## src/rtl/seq_divider_pkg.sv

```systemverilog
// Shared definitions for the multicycle signed divider: FSM state encoding and default width.
package seq_divider_pkg;

    typedef enum logic [1:0] {
        DIV_IDLE = 2'b00,
        DIV_RUN  = 2'b01,
        DIV_FIX  = 2'b10
    } div_state_t;

    localparam int DIV_WIDTH = 32;

endpackage

```

## src/rtl/seq_divider_step.sv

```systemverilog
// One restoring shift-and-subtract iteration on unsigned magnitudes (purely combinational).
module seq_divider_step
    import seq_divider_pkg::*;
#(
    parameter int WIDTH = DIV_WIDTH
) (
    input  logic [WIDTH-1:0] p,
    input  logic [WIDTH-1:0] q,
    input  logic [WIDTH-1:0] divisor,
    output logic [WIDTH-1:0] p_next,
    output logic [WIDTH-1:0] q_next
);

    logic [WIDTH:0] p_shift;
    logic [WIDTH:0] sub_b;
    logic [WIDTH:0] diff;
    logic           carry;
    logic           nonneg;

    assign p_shift = {p, q[WIDTH-1]};
    assign sub_b   = ~{1'b0, divisor};

    // Ripple-carry subtract: p_shift + ~divisor + 1, one extra bit so the sign is visible
    always_comb begin
        carry = 1'b1;
        diff  = '0;
        for (int i = 0; i <= WIDTH; i++) begin
            diff[i] = p_shift[i] ^ sub_b[i] ^ carry;
            carry   = (p_shift[i] & sub_b[i]) | (carry & (p_shift[i] ^ sub_b[i]));
        end
    end

    assign nonneg = ~diff[WIDTH];
    assign p_next = nonneg ? diff[WIDTH-1:0] : p_shift[WIDTH-1:0];
    assign q_next = {q[WIDTH-2:0], nonneg};

endmodule

```

## src/rtl/seq_divider.sv

```systemverilog
// Multicycle signed divider: magnitudes are divided one bit per cycle, signs restored at the end.
module seq_divider
    import seq_divider_pkg::*;
#(
    parameter int WIDTH = DIV_WIDTH
) (
    input  logic             clock,
    input  logic             reset,
    input  logic             ctrl_div,
    input  logic [WIDTH-1:0] operand_a,
    input  logic [WIDTH-1:0] operand_b,
    output logic [WIDTH-1:0] quotient,
    output logic [WIDTH-1:0] remainder,
    output logic             result_rdy,
    output logic             exception,
    output logic             busy
);

    localparam int CNT_W = $clog2(WIDTH);
    localparam logic [CNT_W-1:0] CNT_LAST = CNT_W'(WIDTH - 1);

    function automatic logic [WIDTH-1:0] apply_sign(input logic [WIDTH-1:0] mag,
                                                    input logic             neg);
        return neg ? ((~mag) + {{(WIDTH-1){1'b0}}, 1'b1}) : mag;
    endfunction

    // The most negative value maps to the unsigned 2^(WIDTH-1), so no overflow here
    function automatic logic [WIDTH-1:0] magnitude(input logic signed [WIDTH-1:0] v);
        return apply_sign($unsigned(v), v[WIDTH-1]);
    endfunction

    logic signed [WIDTH-1:0] a_s;
    logic signed [WIDTH-1:0] b_s;
    div_state_t              state;
    div_state_t              state_next;
    logic [CNT_W-1:0]        count;
    logic [WIDTH-1:0]        p_r;
    logic [WIDTH-1:0]        q_r;
    logic [WIDTH-1:0]        b_mag;
    logic                    sign_q;
    logic                    sign_r;
    logic [WIDTH-1:0]        p_next;
    logic [WIDTH-1:0]        q_next;
    logic                    div_zero;
    logic [WIDTH-1:0]        fix_quot_p1;
    logic [WIDTH-1:0]        fix_rem_p1;
    logic                    fix_exc_p1;
    logic                    vld_p1;

    assign a_s      = operand_a;
    assign b_s      = operand_b;
    assign div_zero = (b_mag == '0);

    seq_divider_step #(.WIDTH(WIDTH)) u_step (
        .p       (p_r),
        .q       (q_r),
        .divisor (b_mag),
        .p_next  (p_next),
        .q_next  (q_next)
    );

    always_ff @(posedge clock or posedge reset) begin
        if (reset) begin
            state <= DIV_IDLE;
        end else begin
            state <= state_next;
        end
    end

    // A new start always wins, which gives both abort-and-restart and start-during-FIX
    always_comb begin
        state_next = state;
        case (state)
            DIV_IDLE: if (ctrl_div) state_next = DIV_RUN;
            DIV_RUN: begin
                if (ctrl_div) begin
                    state_next = DIV_RUN;
                end else if (count == CNT_LAST) begin
                    state_next = DIV_FIX;
                end
            end
            DIV_FIX:  state_next = ctrl_div ? DIV_RUN : DIV_IDLE;
            default:  state_next = DIV_IDLE;
        endcase
    end

    always_ff @(posedge clock or posedge reset) begin
        if (reset) begin
            count  <= '0;
            vld_p1 <= 1'b0;
        end else begin
            vld_p1 <= (state == DIV_FIX);
            if (ctrl_div) begin
                count <= '0;
            end else if (state == DIV_RUN) begin
                count <= count + CNT_W'(1);
            end
        end
    end

    // Stage 0: operand load and iteration
    always_ff @(posedge clock) begin
        if (ctrl_div) begin
            p_r    <= '0;
            q_r    <= magnitude(a_s);
            b_mag  <= magnitude(b_s);
            sign_q <= a_s[WIDTH-1] ^ b_s[WIDTH-1];
            sign_r <= a_s[WIDTH-1];
        end else if (state == DIV_RUN) begin
            p_r <= p_next;
            q_r <= q_next;
        end
    end

    // Stage 1: sign restoration and divide-by-zero override
    always_ff @(posedge clock) begin
        if (state == DIV_FIX) begin
            fix_quot_p1 <= div_zero ? '0 : apply_sign(q_r, sign_q);
            fix_rem_p1  <= div_zero ? '0 : apply_sign(p_r, sign_r);
            fix_exc_p1  <= div_zero;
        end
    end

    // Stage 2: architectural outputs, held until the next result
    always_ff @(posedge clock or posedge reset) begin
        if (reset) begin
            quotient   <= '0;
            remainder  <= '0;
            exception  <= 1'b0;
            result_rdy <= 1'b0;
        end else begin
            result_rdy <= vld_p1;
            if (vld_p1) begin
                quotient  <= fix_quot_p1;
                remainder <= fix_rem_p1;
                exception <= fix_exc_p1;
            end else if (ctrl_div) begin
                exception <= 1'b0;
            end
        end
    end

    assign busy = (state != DIV_IDLE) | vld_p1;

endmodule

```

## config.mk

```make
export PLATFORM = ihp-sg13g2
export DESIGN_NAME = seq_divider
export DESIGN_NICKNAME = d
export VERILOG_FILES = /design/src/rtl/seq_divider_pkg.sv /design/src/rtl/seq_divider_step.sv /design/src/rtl/seq_divider.sv
export SDC_FILE = /design/constraint.sdc
export NUM_CORES = 1
export LEC_CHECK = 0
export ABC_CLOCK_PERIOD_IN_PS = 2850
export BUFFER_PORTS_ARGS = -buffer_cell sg13g2_buf_2
export CAP_MARGIN = 20
export CORE_UTILIZATION = 30
export DETAILED_ROUTE_END_ITERATION = 16
export HOLD_SLACK_MARGIN = 0.02
export PLACE_DENSITY = 0.47
export SLEW_MARGIN = 5
export SYNTH_ARGS = -nofsm -noshare
export SYNTH_HDL_FRONTEND = slang
export SYNTH_HIERARCHICAL = 1
export SYNTH_SLANG_ARGS = --single-unit
```

## constraint.sdc

```tcl
create_clock -name clock -period 2.85 [get_ports clock]
set_input_delay 0.1425 -clock clock [delete_from_list [all_inputs] [get_ports clock]]
set_output_delay 0.1425 -clock clock [all_outputs]
set_load 0.005 [all_outputs]
```

# Word-level counts from Yosys, hierarchy flattened
# Cells that the tools add are included.
# word_totals
register_bits	237
inputBits	67
out_inout_bits	67
word_cells	217
# op_classes
add_sub_neg	5
eq_ne	5
n_mux	16
bitwise_logic	169
n_reduce_logical	6
# op_table
operator	n
$mux W32	6
$add A32 B1 Y32 const B	4
$not A32 Y32	4
$xor A1 B1 Y1	66
$and A1 B1 Y1	63
$not A32 Y33	1
$or A1 B1 Y1	33
$logic_not A32 Y1	1
$mux W31	1
$mux W5	2
$mux W2	3
$pmux W2 S3	1
$reduce_bool A2 Y1	3
$add A5 B1 Y5 const B	1
$eq A5 B5 Y1 const B	1
$mux W1	3
$ne A3 B3 Y1 const B	1
$eq A2 B1 Y1 const B	1
$eq A2 B2 Y1 const B	1
$logic_not A2 Y1	1
$ne A2 B2 Y1 const B	1
$not A1 Y1	2
$reduce_and A2 Y1	1

# Longest topological paths before layout
# Gate-level depths: netlist of the first run.
# depth
word_depth	69
ltp_mapped	16
depth_no_buf	14

# Cells and area by module
# The synthesis of the first run kept the hierarchy.
# by_module_without_submodules
mod	n_inst	cells_each	area_per_inst_um2	seq_area_each_um2
seq_divider	1	1198	21495.1	11610.3
seq_divider_step	1	468	4851.4	0.0

# Worst setup path after synthesis of the first run
# OpenSTA, ideal clock, no wires.
# synth_path
path_kind	flip-flop to flip-flop
from	register b_mag[19]
to	register p_r[5]
setup_ps	126
arrival_time_ps	2317
t_required_ps	2724
path_slack_ps	407
path_stages_with_launch	17
path_buffers	2
period_less_slack_ps	2443
cell_sequence	dfrbpq_1 buf_16 nor2b_2 or4_1 a221oi_1 nand2_1 nor4_2 nor4_2 or3_1 a22oi_1 nor3_2 nor4_2 buf_8 mux2_1 xor2_1 nand2_1 a21oi_1
# synth_via
elab_chain_cells	30
elab_cells_between_ends	31
cone_classes	1 x mux; 30 x bitwise
# synth_rtl
item	line_no	source
start, declared	seq_divider.sv:39	logic [WIDTH-1:0] b_mag;
start signal, assigned	seq_divider.sv:106	b_mag <= magnitude(b_s);
$not A32 Y33 *	seq_divider_step.sv:21	assign sub_b = ~{1'b0, divisor};
$xor A1 B1 Y1	seq_divider_step.sv:29	carry = (p_shift[i] & sub_b[i]) | (carry & (p_shift[i] ^ sub_b[i]));
$and A1 B1 Y1	seq_divider_step.sv:29	
$or A1 B1 Y1 *	seq_divider_step.sv:29	
$and A1 B1 Y1 *	seq_divider_step.sv:29	
$or A1 B1 Y1 *	seq_divider_step.sv:29	
$and A1 B1 Y1 *	seq_divider_step.sv:29	
$or A1 B1 Y1 *	seq_divider_step.sv:29	
[15 not listed]	n/a	
$or A1 B1 Y1 *	seq_divider_step.sv:29	
$and A1 B1 Y1 *	seq_divider_step.sv:29	
$or A1 B1 Y1 *	seq_divider_step.sv:29	
$and A1 B1 Y1 *	seq_divider_step.sv:29	
$or A1 B1 Y1 *	seq_divider_step.sv:29	
$xor A1 B1 Y1 *	seq_divider_step.sv:28	diff[i] = p_shift[i] ^ sub_b[i] ^ carry;
$mux W32 *	seq_divider_step.sv:34	assign p_next = nonneg ? diff[WIDTH-1:0] : p_shift[WIDTH-1:0];
net p_next[5]	seq_divider.sv:42	logic [WIDTH-1:0] p_next;
end signal, assigned	seq_divider.sv:110	p_r <= p_next;
end, declared	seq_divider.sv:37	logic [WIDTH-1:0] p_r;
# The timed path passes the listed nets; every way through them passes the cells marked *.
# A chain may end at the register's enable or synchronous reset.

# Worst setup path after layout of the first run
# layout_path
from	register p_r[20]
to	register p_r[0]
# layout_via
elab_chain_cells	25
elab_cells_between_ends	26
cone_classes	1 x mux; 25 x bitwise
# layout_rtl
item	line_no
$xor A1 B1 Y1	seq_divider_step.sv:29
$and A1 B1 Y1	seq_divider_step.sv:29
$or A1 B1 Y1 *	seq_divider_step.sv:29
$and A1 B1 Y1 *	seq_divider_step.sv:29
$or A1 B1 Y1 *	seq_divider_step.sv:29
$and A1 B1 Y1 *	seq_divider_step.sv:29
$or A1 B1 Y1 *	seq_divider_step.sv:29
$and A1 B1 Y1 *	seq_divider_step.sv:29
[10 not listed]	n/a
$or A1 B1 Y1 *	seq_divider_step.sv:29
$and A1 B1 Y1 *	seq_divider_step.sv:29
$or A1 B1 Y1 *	seq_divider_step.sv:29
$and A1 B1 Y1 *	seq_divider_step.sv:29
$or A1 B1 Y1 *	seq_divider_step.sv:29
$xor A1 B1 Y1 *	seq_divider_step.sv:28
$mux W32 *	seq_divider_step.sv:34
net p_next[0]	seq_divider.sv:42
# Marks and branches as above.

==> results of run 1 <==
## cell usage after synthesis, types with 5 or more instances
cell,instances,area share [%]
sg13g2_nand4_1,14,0.58
sg13g2_o21ai_1,192,6.6
sg13g2_nand2b_1,26,0.90
sg13g2_mux2_1,125,8.6
sg13g2_buf_1,115,3.2
sg13g2_nor2b_1,18,0.62
sg13g2_nand2_1,248,6.8
sg13g2_buf_2,9,0.31
sg13g2_or2_1,36,1.2
sg13g2_xor2_1,122,6.7
sg13g2_nor4_1,24,0.99
sg13g2_nor2_1,121,3.3
sg13g2_a22oi_1,9,0.37
sg13g2_or4_1,18,0.99
sg13g2_nor4_2,11,0.91
sg13g2_inv_1,58,1.2
sg13g2_nand3_1,17,0.59
sg13g2_nor3_2,5,0.31
sg13g2_a21oi_1,105,3.6
sg13g2_nor3_1,19,0.65
sg13g2_a21o_1,6,0.29
sg13g2_a221oi_1,18,0.99
sg13g2_or3_1,25,1.2
sg13g2_dfrbpq_1,237,44
sg13g2_xnor2_1,57,3.1
sg13g2_and2_1,8,0.28
sg13g2_buf_8,5,0.45
## through the flow
stage                     setup TNS [ns]  instances
final                                  0       2039
after detailed placement               0       1991
after CTS                              0       2033
after global routing             -0.0198       2039
after global placement                 0       1991
after floorplan                        0       1828
## cell type report
| cell class | count | share of cell area, % |
|---|---|---|
| Multi-Input combinational cell | 1237 | 43.3 |
| Sequential cell | 237 | 37.7 |
| Timing Repair Buffer | 302 | 8.01 |
| Clock buffer | 42 | 6.12 |
| Tie cell | 163 | 3.84 |
| Inverter | 58 | 1.03 |
## cells in the final DEF (no fill, tap or decap), drive strengths merged
| master | n |
|---|---|
| a21oi | 106 |
| and2 | 8 |
| a221oi | 18 |
| nor4 | 35 |
| inv | 58 |
| nor3 | 24 |
| nand4 | 14 |
| nor2 | 121 |
| tiehi | 163 |
| xnor2 | 57 |
| xor2 | 122 |
| nor2b | 20 |
| nand3b | 2 |
| or4 | 18 |
| nand2b | 29 |
| or3 | 25 |
| nand2 | 249 |
| a22oi | 9 |
| or2 | 36 |
| and3 | 3 |
| dfrbpq | 237 |
| o21ai | 192 |
| nand3 | 17 |
| buf | 344 |
| mux2 | 126 |
| a21o | 6 |
## power by group through the flow
| stage | clock network (µW) | logic (µW) | registers, µW |
|---|---|---|---|
| after floorplan | 0 | 486 | 4720 |
| final | 3180 | 640 | 4710 |
| after detailed placement | 0 | 634 | 4750 |
| after CTS | 3240 | 638 | 4720 |
| after global routing | 3380 | 720 | 4730 |
| after global placement | 0 | 629 | 4750 |
## flip-flops by register name, summed over array words and instances (netlist names)
register	cells
fix_quot_p1	32
sign_r	1
exception	1
remainder	32
q_r	32
b_mag	32
fix_rem_p1	32
state	2
quotient	32
sign_q	1
vld_p1	1
fix_exc_p1	1
count	5
p_r	32
result_rdy	1
## final timing paths
kind	start	endpoint	slack, ns
min in group asynchronous	reset	quotient[29]	0.21
setup / recovery	p_r[20]	p_r[0]	0.15
hold / removal	operand_a[0]	q_r[0]	0.08
hold reg to reg	fix_quot_p1[18]	fix_quot_p1[18]	0.28
setup reg to reg	p_r[20]	p_r[0]	0.15
max in group asynchronous	reset	count[3]	1.92
## critical path, cell delays in order (launching register included)
cell             delay [ns]
sg13g2_dfrbpq_1        0.18
sg13g2_nor2b_1         0.10
sg13g2_or4_1           0.24
sg13g2_a221oi_1        0.17
sg13g2_nand2_1         0.11
sg13g2_nor4_2          0.30
sg13g2_nor4_2          0.10
sg13g2_or3_1           0.18
sg13g2_a22oi_1         0.21
sg13g2_nor3_2          0.09
sg13g2_nor4_2          0.20
sg13g2_buf_8           0.14
sg13g2_buf_2           0.15
sg13g2_mux2_1          0.19
sg13g2_xnor2_1         0.07
sg13g2_nand2_1         0.06
sg13g2_a21oi_1         0.08
## timing repair
item,in CTS,in global routing
gates resized for setup,0,4
endpoints found under the setup margin,0,28
setup buffers,0,6
hold buffers,0,0
## layer usage
layer | global-route usage (%) | up-vias | wire length (µm)
Metal5 | 0 | - | 0
Metal4 | 0.0384 | 0 | 915
Metal3 | 10.8 | 170 | 25300
Metal2 | 15.1 | 5185 | 28200
Metal1 | - | 6396 | -
## kinds of logic (layout without fill, tap and decap cells)
logic type                after synthesis  count (layout)  synth area share (%)
other                                   1             163                0.0275
muxes                                 126             126                  8.68
AOI/OAI and AO/OA                     331             331                  11.9
and+or+nand+nor                       601             601                  20.0
xor gates and xnor gates              179             179                  9.86
DFF                                   237             237                  44.1
buffers and inverters                 191             402                  5.46
==> impl.org, run 1 <==
** Pwr
- Switching power as a share of total power :: 17.9%
- The clock network burns 37.2% of the power.
- Internal portion of total power :: 7000 µW
- PnR Total Power :: 8530 µW
- Switching Power :: 1520 µW
- Worst vdd ir :: 4050 µV
- In this run the power density over the cells is about 280 nW/µm².
- In this run, the combinational gates consume 7.5% of the power.
- Leakage power of the design :: 3.67 µW
- In this run, flip-flops and latches consume 55.3% of the power.

** Timing
- The worst pin sits at a relative slew slack of 78.2%.
- Worst hold-check slack :: 0.0818 ns
- The number of hold-slack violations in the final timing report came to 0.
- Worst slew pin tran :: 0.547 ns
- The clock arrives with 0.00739 ns of skew.
- Endpoints failing setup :: 0
- Final critical delay including setup and external delays :: 2.70 ns
- The number of max-fanout violations in the final report was 0.
- Final clock period utilization by the worst path :: 94.8%
- Once routing completed, OpenROAD measured the worst setup slack at 0.150 ns.
- Static timing analysis puts the maximum clock frequency at 0.370 GHz.
- Max-slew violations :: 0

** Logic synthesis
- After synthesis the netlist holds a flip-flop and latch count of 237.
- Averaged over all synthesized cells, the footprint is 15.8 µm².
- In the synthesized netlist the dominant register cell turns out to be sg13g2_dfrbpq_1.
- Counting every instance in the synthesized netlist gives 1,666.
- Warnings from Yosys :: 4
- The netlist uses 37 different library cells.
- For this run, the register share of the synthesized area comes to 44.1%.
- In this run the cell area of the synthesized design comes to 26,300 µm².

** Floorplanning
- Total number of placement rows :: 78
- Once the floorplan was initialized, standard cells occupied 30.2% of the core.
- From bottom edge to top edge, the die measures between 300 and 400 µm.
- The floorplan step defined a die boundary enclosing around 110,000 µm².
- In this run the horizontal extent of the chip is 331 µm.
- I/O pin count :: between 100 and 150
- Core Footprint :: 87,200 µm²
- For this floorplan the total number of well-tap instances is 0.

** Placed design
- DP Worst Slack :: around 0.064 ns
- At the end of routability-driven placement, the weighted congestion stood at 0.511.
- Buffers on Ports :: 133
- Detailed placement finished with a half-perimeter wire length of 43,400 µm.
- Post-place instance area :: 28,800 µm²

** Worst setup path
- Data arrival time of the critical path :: 2.83 ns
- Critical Path Start Type :: flip-flop
- Worst Path Class, Setup :: reg2reg
- Of all nets on the critical path, the largest fanout is 8.
- Data required time of the critical path :: 2.98 ns
- The number of cells on the worst reg-to-reg path is 16.
- Sort of element at the end of the critical path :: flip-flop

** Run status
- The flow ran to the end, and the final reports show no timing, DRC or antenna violations.

** Drt
- Dividing the detail-routed via count by the number of cells gives between 5 and 6.
- The detailed router finished its first iteration with 480 violations.
- Via count :: 11,800
- In this run the remaining antenna-violating nets after routing total 0.
- First-pass detailed-route iteration total :: 6
- Wirelength per Cell :: between 20 and 30 µm
- After detailed routing, the total wire length is around 54,000 µm.
- Post-route DRC violation count :: 0

** Min path
- Path class of the lowest-slack min-delay path :: in2reg
- The worst hold path was traced through 3 stages.

** Clock tree
- The root buffer cell chosen for the clock tree is sg13g2_buf_16.
- Worst-path clk slew :: roughly 0.02 ns
- Insertion delay of the later-clocked pin in the worst-skew pair :: 0.26 ns
- TritonCTS buffer count :: 39
- CTS Buffer Depth :: 3
- For this design, the sink count on the clock tree is approximately 240.
- CTS built an H-tree with a depth of 3.
- TritonCTS built the clock tree.

** Final layout
- Counting the fill cells in the layout gives between 5,000 and 6,000.
- Area grow syn2layout :: 16.8%
- Core occupancy in the finished layout :: about a third
- For this run, the post-layout net count is 2,105.
- After routing the design area is 30,800 µm².
- Multi-input gate area :: 13,300 µm²
- Ratio of cells with drive above 1 in the final layout :: approximately 10%
- Summing all flip-flop and latch instances after layout gives 11,600 µm².
- The number of antenna diodes in the final layout is 0.

** Global route
- The number of antenna violations at the first check in global routing was 0.
- Maximum number of pins on one net before global-route repair :: 9
- Global-route wire length before repair :: 83,100 µm
- Global routing consumed, over all layers together, 6.39% of the routing resources.
- Via count of the first global-routing pass :: 12,100
- GRT Residual Overflow :: 0

** Flow run
- Max-cap violations in this run came to 0.
No activity file was read; power rests on OpenSTA's default activity.
==> run 2, diff against run 1 <==
--- a/config.mk
+++ b/config.mk
@@ -6,12 +6,12 @@
 export NUM_CORES = 1
 export LEC_CHECK = 0
 export ABC_CLOCK_PERIOD_IN_PS = 2850
-export BUFFER_PORTS_ARGS = -buffer_cell sg13g2_buf_2
 export CAP_MARGIN = 20
 export CORE_UTILIZATION = 30
 export DETAILED_ROUTE_END_ITERATION = 16
+export DONT_BUFFER_PORTS = 1
 export HOLD_SLACK_MARGIN = 0.02
-export PLACE_DENSITY = 0.47
+export PLACE_DENSITY = 0.45
 export SLEW_MARGIN = 5
 export SYNTH_ARGS = -nofsm -noshare
 export SYNTH_HDL_FRONTEND = slang
==> impl.org, run 2 (synthesis results as in run 1) <==
** Worst setup path
- The critical path arrival came to 2.74 ns (-0.09 ns).
- Destination of the worst register-to-register timing path :: p_r[24]
- The worst setup path is of the reg2reg kind.
- The cell that appears most often on the critical path is sg13g2_nor4_2.
- Critical R2R Launch :: b_mag[14]
- Highest net fanout along the worst path :: 8 (unchanged)
- STA classifies the critical path endpoint as a flip-flop.
- Register-to-Register Path Depth :: 17 (+1)
- The delay of the slowest critical-path stage came to 0.27 ns (-0.03 ns).
- The required arrival time at the worst endpoint was 2.99 ns (about the same).
- STA classifies the critical path startpoint as a flip-flop.
- The register-to-register setup slack was 0.24 ns (+0.09 ns).
- CP Cell Sequence :: inv_1 > a221oi_1 > nor4_2 > nor4_2 > o21ai_1 > buf_2 > or3_1 > a22oi_1 > nand2_1 > a221oi_1 > nor4_2 > buf_8 > buf_2 > mux2_1 > xor2_1 > nand2_1 > a21oi_1
- The largest individual stage delay along the critical path comes from the cell sg13g2_nor4_2.

** Drt
- The remaining antenna violation count after routing was 0 (unchanged).
- Iteration-0 DRC Markers :: 585 (+22%)
- Wirelength per Cell :: 28.8 µm (+7.7%)
- Overall routed net length :: 55,400 µm (+1.7%)
- The remaining design rule violation count is 0 (unchanged).
- The post-detailed-route via-to-cell ratio came to 5.92 (+2.7%).
- First-pass detailed-route iteration total :: 5 (-1)
- The detailed-route via count is 11,400 (-3.0%).

** Final layout
- Most common library cell in the layout ignoring fill and taps :: sg13g2_nand2_1
- Design area :: 30,200 µm² (-1.9%)
- Core occupancy in the finished layout :: 34.6% (-0.68 points)
- Leading cell types in the layout, fill and taps excluded :: sg13g2_nand2_1, sg13g2_dfrbpq_1, sg13g2_o21ai_1
- The post-layout net count is 1,991 (-5.4%).
- Area grow syn2layout :: 14.6%
- The share of cells above drive strength 1 came to 4.16% (-6.2 points).
- The number of antenna repair diodes was 0 (unchanged).

** Min path
- The instance count along the most critical hold path was 1 (-2).
- The worst hold path belongs to the class in2reg.
- Source of the worst hold timing path :: ctrl_div
- End of the worst hold path :: count[4]

** Placed design
- The final weighted congestion in routability-driven placement was 0.510 (-0.35%).
- HPWL Detailed :: 42,000 µm (-3.4%)
- The total placed instance area was 27,400 µm² (-5.0%).
- Buffers on Ports :: 0 (-100%)

** Timing
- Final critical delay including setup and external delays :: 2.61 ns (-0.0938 ns)
- The worst slew margin relative to its limit was 72.1% (-6.1 points).
- Final clock period utilization by the worst path :: 91.5% (-3.3 points)
- The final setup violation count is 0 (unchanged).
- The number of hold-slack violations in the final timing report was 11 (+11).
- Worst hold-check slack :: -0.0160 ns (-0.0978 ns)
- The final number of max-transition violations was 0 (unchanged).
- Final clock skew :: 0.0159 ns (+0.00849 ns)
- The transition time of the tightest slew-check pin was 0.700 ns (+0.153 ns).
- Setup repair after global routing left no endpoint under its margin.
- The number of max-fanout violations in the final report was 0 (unchanged).
- The maximum clock rate is 0.384 GHz (+3.6%).
- The sum of negative setup slack was 0 ns (unchanged).

** Floorplanning
- The die boundary height is 331 µm (unchanged).
- Die outline area :: 110,000 µm² (unchanged)
- The number of well taps is 0 (unchanged).
- The starting density of the core was 30.2% (unchanged).
- Die width :: 331 µm (unchanged)
- Total number of placement rows :: 78 (unchanged)
- I/O pin count :: 134 (unchanged)
- The area of the placeable core is 87,200 µm² (unchanged).

** Pwr
- The standby leakage power is 3.71 µW (+1.2%).
- The worst voltage drop across the vdd grid was 6680 µV (+65%).
- The overall power was 8530 µW (about the same).
- The power density over the cells is 282 nW/µm² (+1.9%).

** Clock tree
- The number of sinks on the clock net came to 237 (unchanged).
- TritonCTS built the clock tree.
- Clock root buffer :: sg13g2_buf_16
- The number of H-tree branching levels is 3 (unchanged).
- The CTS buffer count was 39 (unchanged).
- The maximum clock insertion buffer count came to 3 (unchanged).
- The latest clock arrival within the worst-skew pair came to 0.27 ns (about the same).
- Worst-path clk slew :: 0.02 ns (about the same)

** Global route
- The number of global-route vias before repair was 11,700 (-3.4%).
- GRT Residual Overflow :: 0 (unchanged)
- The pin count of the biggest net entering global routing was 141 (+132).
- Initial antenna violation count :: 1 (+1)
- The global-route wire length before repair was 83,500 µm (+0.48%).
- The global router's overall resource usage came to 6.49% (+0.098 points).

** Run status
- The final reports fail on hold timing.
- The flow ran to the end, but the final reports show violations.

** Flow run
- Max Cap Viol :: 0 (unchanged)
## run 2: cell type report
type | instances | area [µm²]
inverters | 58 | 316
flip-flops and latches | 237 | 11600
clock buffers | 42 | 1880
fillers | 5645 | 57000
repair buffers | 188 | 1880
multi-input cells | 1237 | 13300
tie cells | 163 | 1180
## run 2: per-stage QoR
stage	cells	hold slack, ns	setup WS (ns)
6_report	1925	-0.0160	0.243
5_1_grt	1925	0.0202	0.0135
4_1_cts	1910	0.0202	0.0975
3_3_place_gp	1822	0.250	0.199
2_1_floorplan	1828	0.191	0.407
3_5_place_dp	1822	0.249	0.111
## run 2: how the worst max path moves through the flow
stage,slack [ns],end,depth (start not counted),from
floorplan,0.41,p_r[5],16,b_mag[19]
global placement,0.20,p_r[24],16,b_mag[14]
detailed placement,0.11,p_r[21],16,b_mag[14]
CTS,0.1,p_r[21],16,b_mag[14]
global route,0.01,p_r[11],17,b_mag[14]
finish,0.24,p_r[24],17,b_mag[14]
## run 2: timing repair
item | in CTS | in global routing
gates resized for setup | 0 | 6
hold buffers | 46 | 3
setup endpoints to repair | 0 | 26
setup buffers | 0 | 12
endpoints found under the hold margin | 45 | 3
## run 2: power by group
group	total (µW)	internal [µW]	switching, µW
clock	3210	2120	1090
sequential	4720	4620	105
combinational	590	273	316
## run 2: metal layers
layer,part of all wire [%],global-route usage [%],routed length [µm]
Metal2,51,15.2,28400
Metal3,47,11.1,26200
Metal4,1.2,0,684
Metal5,0,0,0
## run 2: worst max-delay path, delay by kind of cell, from the launching register on
kind	cells	cell delay, ns
compound gates	5	0.74
xor+xnor	1	0.10
buf+inv	4	0.42
flops	1	0.25
mux	1	0.15
simple gates	6	0.81
==> run 3, diff against run 2 <==
--- a/config.mk
+++ b/config.mk
@@ -5,13 +5,13 @@
 export SDC_FILE = /design/constraint.sdc
 export NUM_CORES = 1
 export LEC_CHECK = 0
-export ABC_CLOCK_PERIOD_IN_PS = 2850
+export ABC_CLOCK_PERIOD_IN_PS = 3300
 export CAP_MARGIN = 20
 export CORE_UTILIZATION = 30
 export DETAILED_ROUTE_END_ITERATION = 16
 export DONT_BUFFER_PORTS = 1
 export HOLD_SLACK_MARGIN = 0.02
-export PLACE_DENSITY = 0.45
+export PLACE_DENSITY = 0.48
 export SLEW_MARGIN = 5
 export SYNTH_ARGS = -nofsm -noshare
 export SYNTH_HDL_FRONTEND = slang
==> constraint.sdc (replaced) <==
create_clock -name clock -period 3.3 [get_ports clock]
set_input_delay 0.165 -clock clock [delete_from_list [all_inputs] [get_ports clock]]
set_output_delay 0.165 -clock clock [all_outputs]
set_load 0.005 [all_outputs]
==> impl.org, run 3 (synthesis results as in run 1) <==
** Run status
- The run finished, with violations left.
- The final reports fail on hold timing.

** Global route
- The global router's overall resource usage is 6.17% (-0.32 points).
- The global-route track usage on Metal3 is 10.2% (-0.91 points).
- The Metal2 capacity usage during global routing is 14.7% (-0.43 points).
- The number of global-route vias before repair was 11,500 (-1.2%).
- Maximum number of pins on one net before global-route repair :: 141 (unchanged)
- The total congestion overflow was 0 (unchanged).
- The global routing Metal4 resource utilization was 0.161% (+0.16 points).
- The layer flagged by global routing as most heavily used is Metal2.
- Global-route wire length before repair :: 80,300 µm (-3.8%)
- Initial antenna violation count :: 0 (-1)

** Worst setup path
- Sort of element at the end of the critical path :: flip-flop
- The worst setup path is launched from a flip-flop.
- The required arrival time at the worst endpoint came to 3.44 ns (+0.45 ns).
- The maximum net fanout on the critical path came to 8 (unchanged).
- Largest stage delay, worst path :: 0.28 ns (about the same)
- The setup path with the least slack is of type reg2reg.
- On the critical path, the stage with the largest delay is an instance of sg13g2_dfrbpq_1.
- Data arrival time of the critical path :: 2.99 ns (+0.25 ns)
- CP Cell Sequence :: inv_1 > a221oi_1 > or3_1 > o21ai_1 > o21ai_1 > nor4_2 > or3_1 > a22oi_1 > nor3_2 > nor4_2 > buf_8 > buf_4 > buf_2 > mux2_1 > xnor2_1 > nand2_1 > a21oi_1

** Timing
- The worst-case hold slack was -0.00458 ns (+0.0114 ns).
- The maximum clock rate is 0.351 GHz (-8.5%).
- Worst slew pin tran :: 0.622 ns (-0.0782 ns)
- The sum of negative setup slack is 0 ns (unchanged).
- The worst slew margin relative to its limit is 75.2% (+3.1 points).
- Number of hold-slack violations in the final timing report :: 4 (-7)
- The number of max-fanout violations in the final report is 0 (unchanged).
- The final number of max-transition violations was 0 (unchanged).
- The portion of the clock cycle consumed by the worst path in the final layout was 86.3% (-5.1 points).
- The largest clock skew in the final design came to 0.00554 ns (-0.0103 ns).
- The post-layout minimum cycle time came to 2.85 ns (+0.242 ns).
- Setup repair after global routing left no endpoint under its margin.
- The final setup violation count came to 0 (unchanged).

** Clock tree
- The number of H-tree branching levels came to 3 (unchanged).
- The maximum clock insertion buffer count was 3 (unchanged).
- Insertion delay of the later-clocked pin in the worst-skew pair :: 0.27 ns (about the same)
- The clock slew seen by the registers of the worst setup and hold paths came to 0.03 ns (about the same).
- The number of sinks on the clock net came to 237 (unchanged).
- TritonCTS built the clock tree.
- TritonCTS buffer count :: 39 (unchanged)
- Clock root buffer :: sg13g2_buf_16
- Number of setup buffers added after CTS :: 0 (unchanged)

** Placed design
- The number of port buffers is 0 (unchanged).
- The HPWL reported at the end of detailed placement came to 40,700 µm (-2.9%).
- Placed Cells incl. Taps :: 1,797 (-1.4%)
- The final weighted congestion in routability-driven placement came to 0.513 (+0.65%).

** Pwr
- Leakage power of the design :: 3.76 µW (+1.4%)
- The power density over the cells came to 249 nW/µm² (-12%).
- Worst vdd ir :: 4180 µV (-38%)
- The switching power summed over all nets came to 1260 µW (-17%).
- Proportion of power drawn by flip-flops and latches :: 56.0% (+0.6 points)
- Clock network fraction of total power :: 37.7% (about the same)
- The internal power consumption is 6020 µW (-14%).
- Switching power as a share of total power :: 17.3% (-0.43 points)
- The overall power is 7290 µW (-14%).
- The combinational fraction of design power is 6.3% (-0.6 points).

** Drt
- Iteration-0 DRC Markers :: 610 (+4.3%)
- Detailed-route vias per instance :: 6.00 (+1.4%)
- The detailed-router iteration count before antenna repair was 4 (-1).
- The post-detailed-route wirelength per cell is 28.2 µm (-2.1%).
- The total length of routed wires is 52,100 µm (-5.8%).
- Via count :: 11,100 (-2.4%)
- The remaining antenna violation count after routing was 0 (unchanged).
- Post-route DRC violation count :: 0 (unchanged)

** Min path
- The path class of the tightest hold or removal check is in2reg.

** Floorplanning
- Core Footprint :: 87,200 µm² (unchanged)
- The starting density of the core came to 30.2% (unchanged).
- I/O pin count :: 134 (unchanged)
- The number of well taps came to 0 (unchanged).
- The horizontal die dimension came to 331 µm (unchanged).
- The die area came to 110,000 µm² (unchanged).
- The die boundary height is 331 µm (unchanged).
- The count of standard-cell rows is 78 (unchanged).

** Final layout
- Count of non-filler cells in the finished layout :: 1,852 (-3.8%)
- Leaving out fill and tap cells, the most frequent cell in the layout is sg13g2_nand2_1.
- The number of antenna repair diodes is 0 (unchanged).
- Relative to the synthesized area, the layout overhead comes to 11.1%.
- The library cells used most frequently in the layout, excluding fill and tap cells, are sg13g2_nand2_1, sg13g2_dfrbpq_1, sg13g2_o21ai_1.
- Number of nets in the layout :: 1,918 (-3.7%)
- The share of cells above drive strength 1 is 3.94% (-0.21 points).

** Flow run
- The number of max-capacitance violations reported was 0 (unchanged).
-- run 3: cell types whose count changed in the layout (fill, tap and decap cells not counted), moves of 2 or more --
cell / change
sg13g2_buf_8: -2
sg13g2_dfrbpq_2: -2
sg13g2_dfrbpq_1: +2
sg13g2_dlygate4sd3_1: -36
sg13g2_buf_1: -34
-- run 3: worst paths after layout --
kind	from	end	slack (ns)	cells after the start
min in group asynchronous	reset	quotient[29]	0.22	1
min reg2reg	fix_quot_p1[17]	fix_quot_p1[17]	0.28	2
max in group asynchronous	reset	remainder[29]	2.29	4
max	p_r[10]	p_r[7]	0.45	17
min	ctrl_div	count[4]	-0.005	1
max reg2reg	p_r[10]	p_r[7]	0.45	17
-- run 3: worst max-delay path, delay by kind of cell (launching register included) --
family / cells / cell delay, ns
AO/OA/AOI/OAI: 5 / 0.84
XOR/XNOR: 1 / 0.08
buffers and inverters: 4 / 0.50
flip-flops: 1 / 0.28
multiplexers: 1 / 0.19
AND/OR/NAND/NOR: 6 / 0.84
-- run 3: per-layer routing --
metal | wire length, µm | vias up
Metal3 | 23900 | 152
Metal1 | - | 6023
Metal4 | 1050 | 3
Metal5 | 7 | -
Metal2 | 27100 | 4940
-- run 3: power by group through the flow --
stage / Clock (µW) / Combinational, µW / Sequential (µW)
final: 2750 / 459 / 4080
after global routing: 2920 / 520 / 4100
after CTS: 2800 / 457 / 4090
after detailed placement: 0 / 447 / 4120
after global placement: 0 / 443 / 4110
after floorplan: 0 / 420 / 4080
-- run 3: area by class of cell --
| cell class | count | area (µm²) |
|---|---|---|
| Clock buffer | 42 | 1880 |
| Tie cell | 163 | 1180 |
| Timing Repair Buffer | 115 | 985 |
| Sequential cell | 237 | 11600 |
| Multi-Input combinational cell | 1237 | 13300 |
| Inverter | 58 | 316 |
| Fill cell | 5644 | 57900 |
-- run 3: repair_timing --
| item | CTS | global route |
|---|---|---|
| endpoints found under the hold margin | 9 | 3 |
| hold buffers | 10 | 3 |
| gates resized for setup | 0 | 0 |
-- run 3: through the flow --
stage          worst slack, ns  cell area [µm²]  utilization [%]
5_1_grt                  0.154            29300             33.6
6_report                 0.451            29300             33.6
3_3_place_gp             0.531            27200             31.2
4_1_cts                  0.464            29200             33.5
3_5_place_dp             0.485            27200             31.2
2_1_floorplan            0.857            27500                -
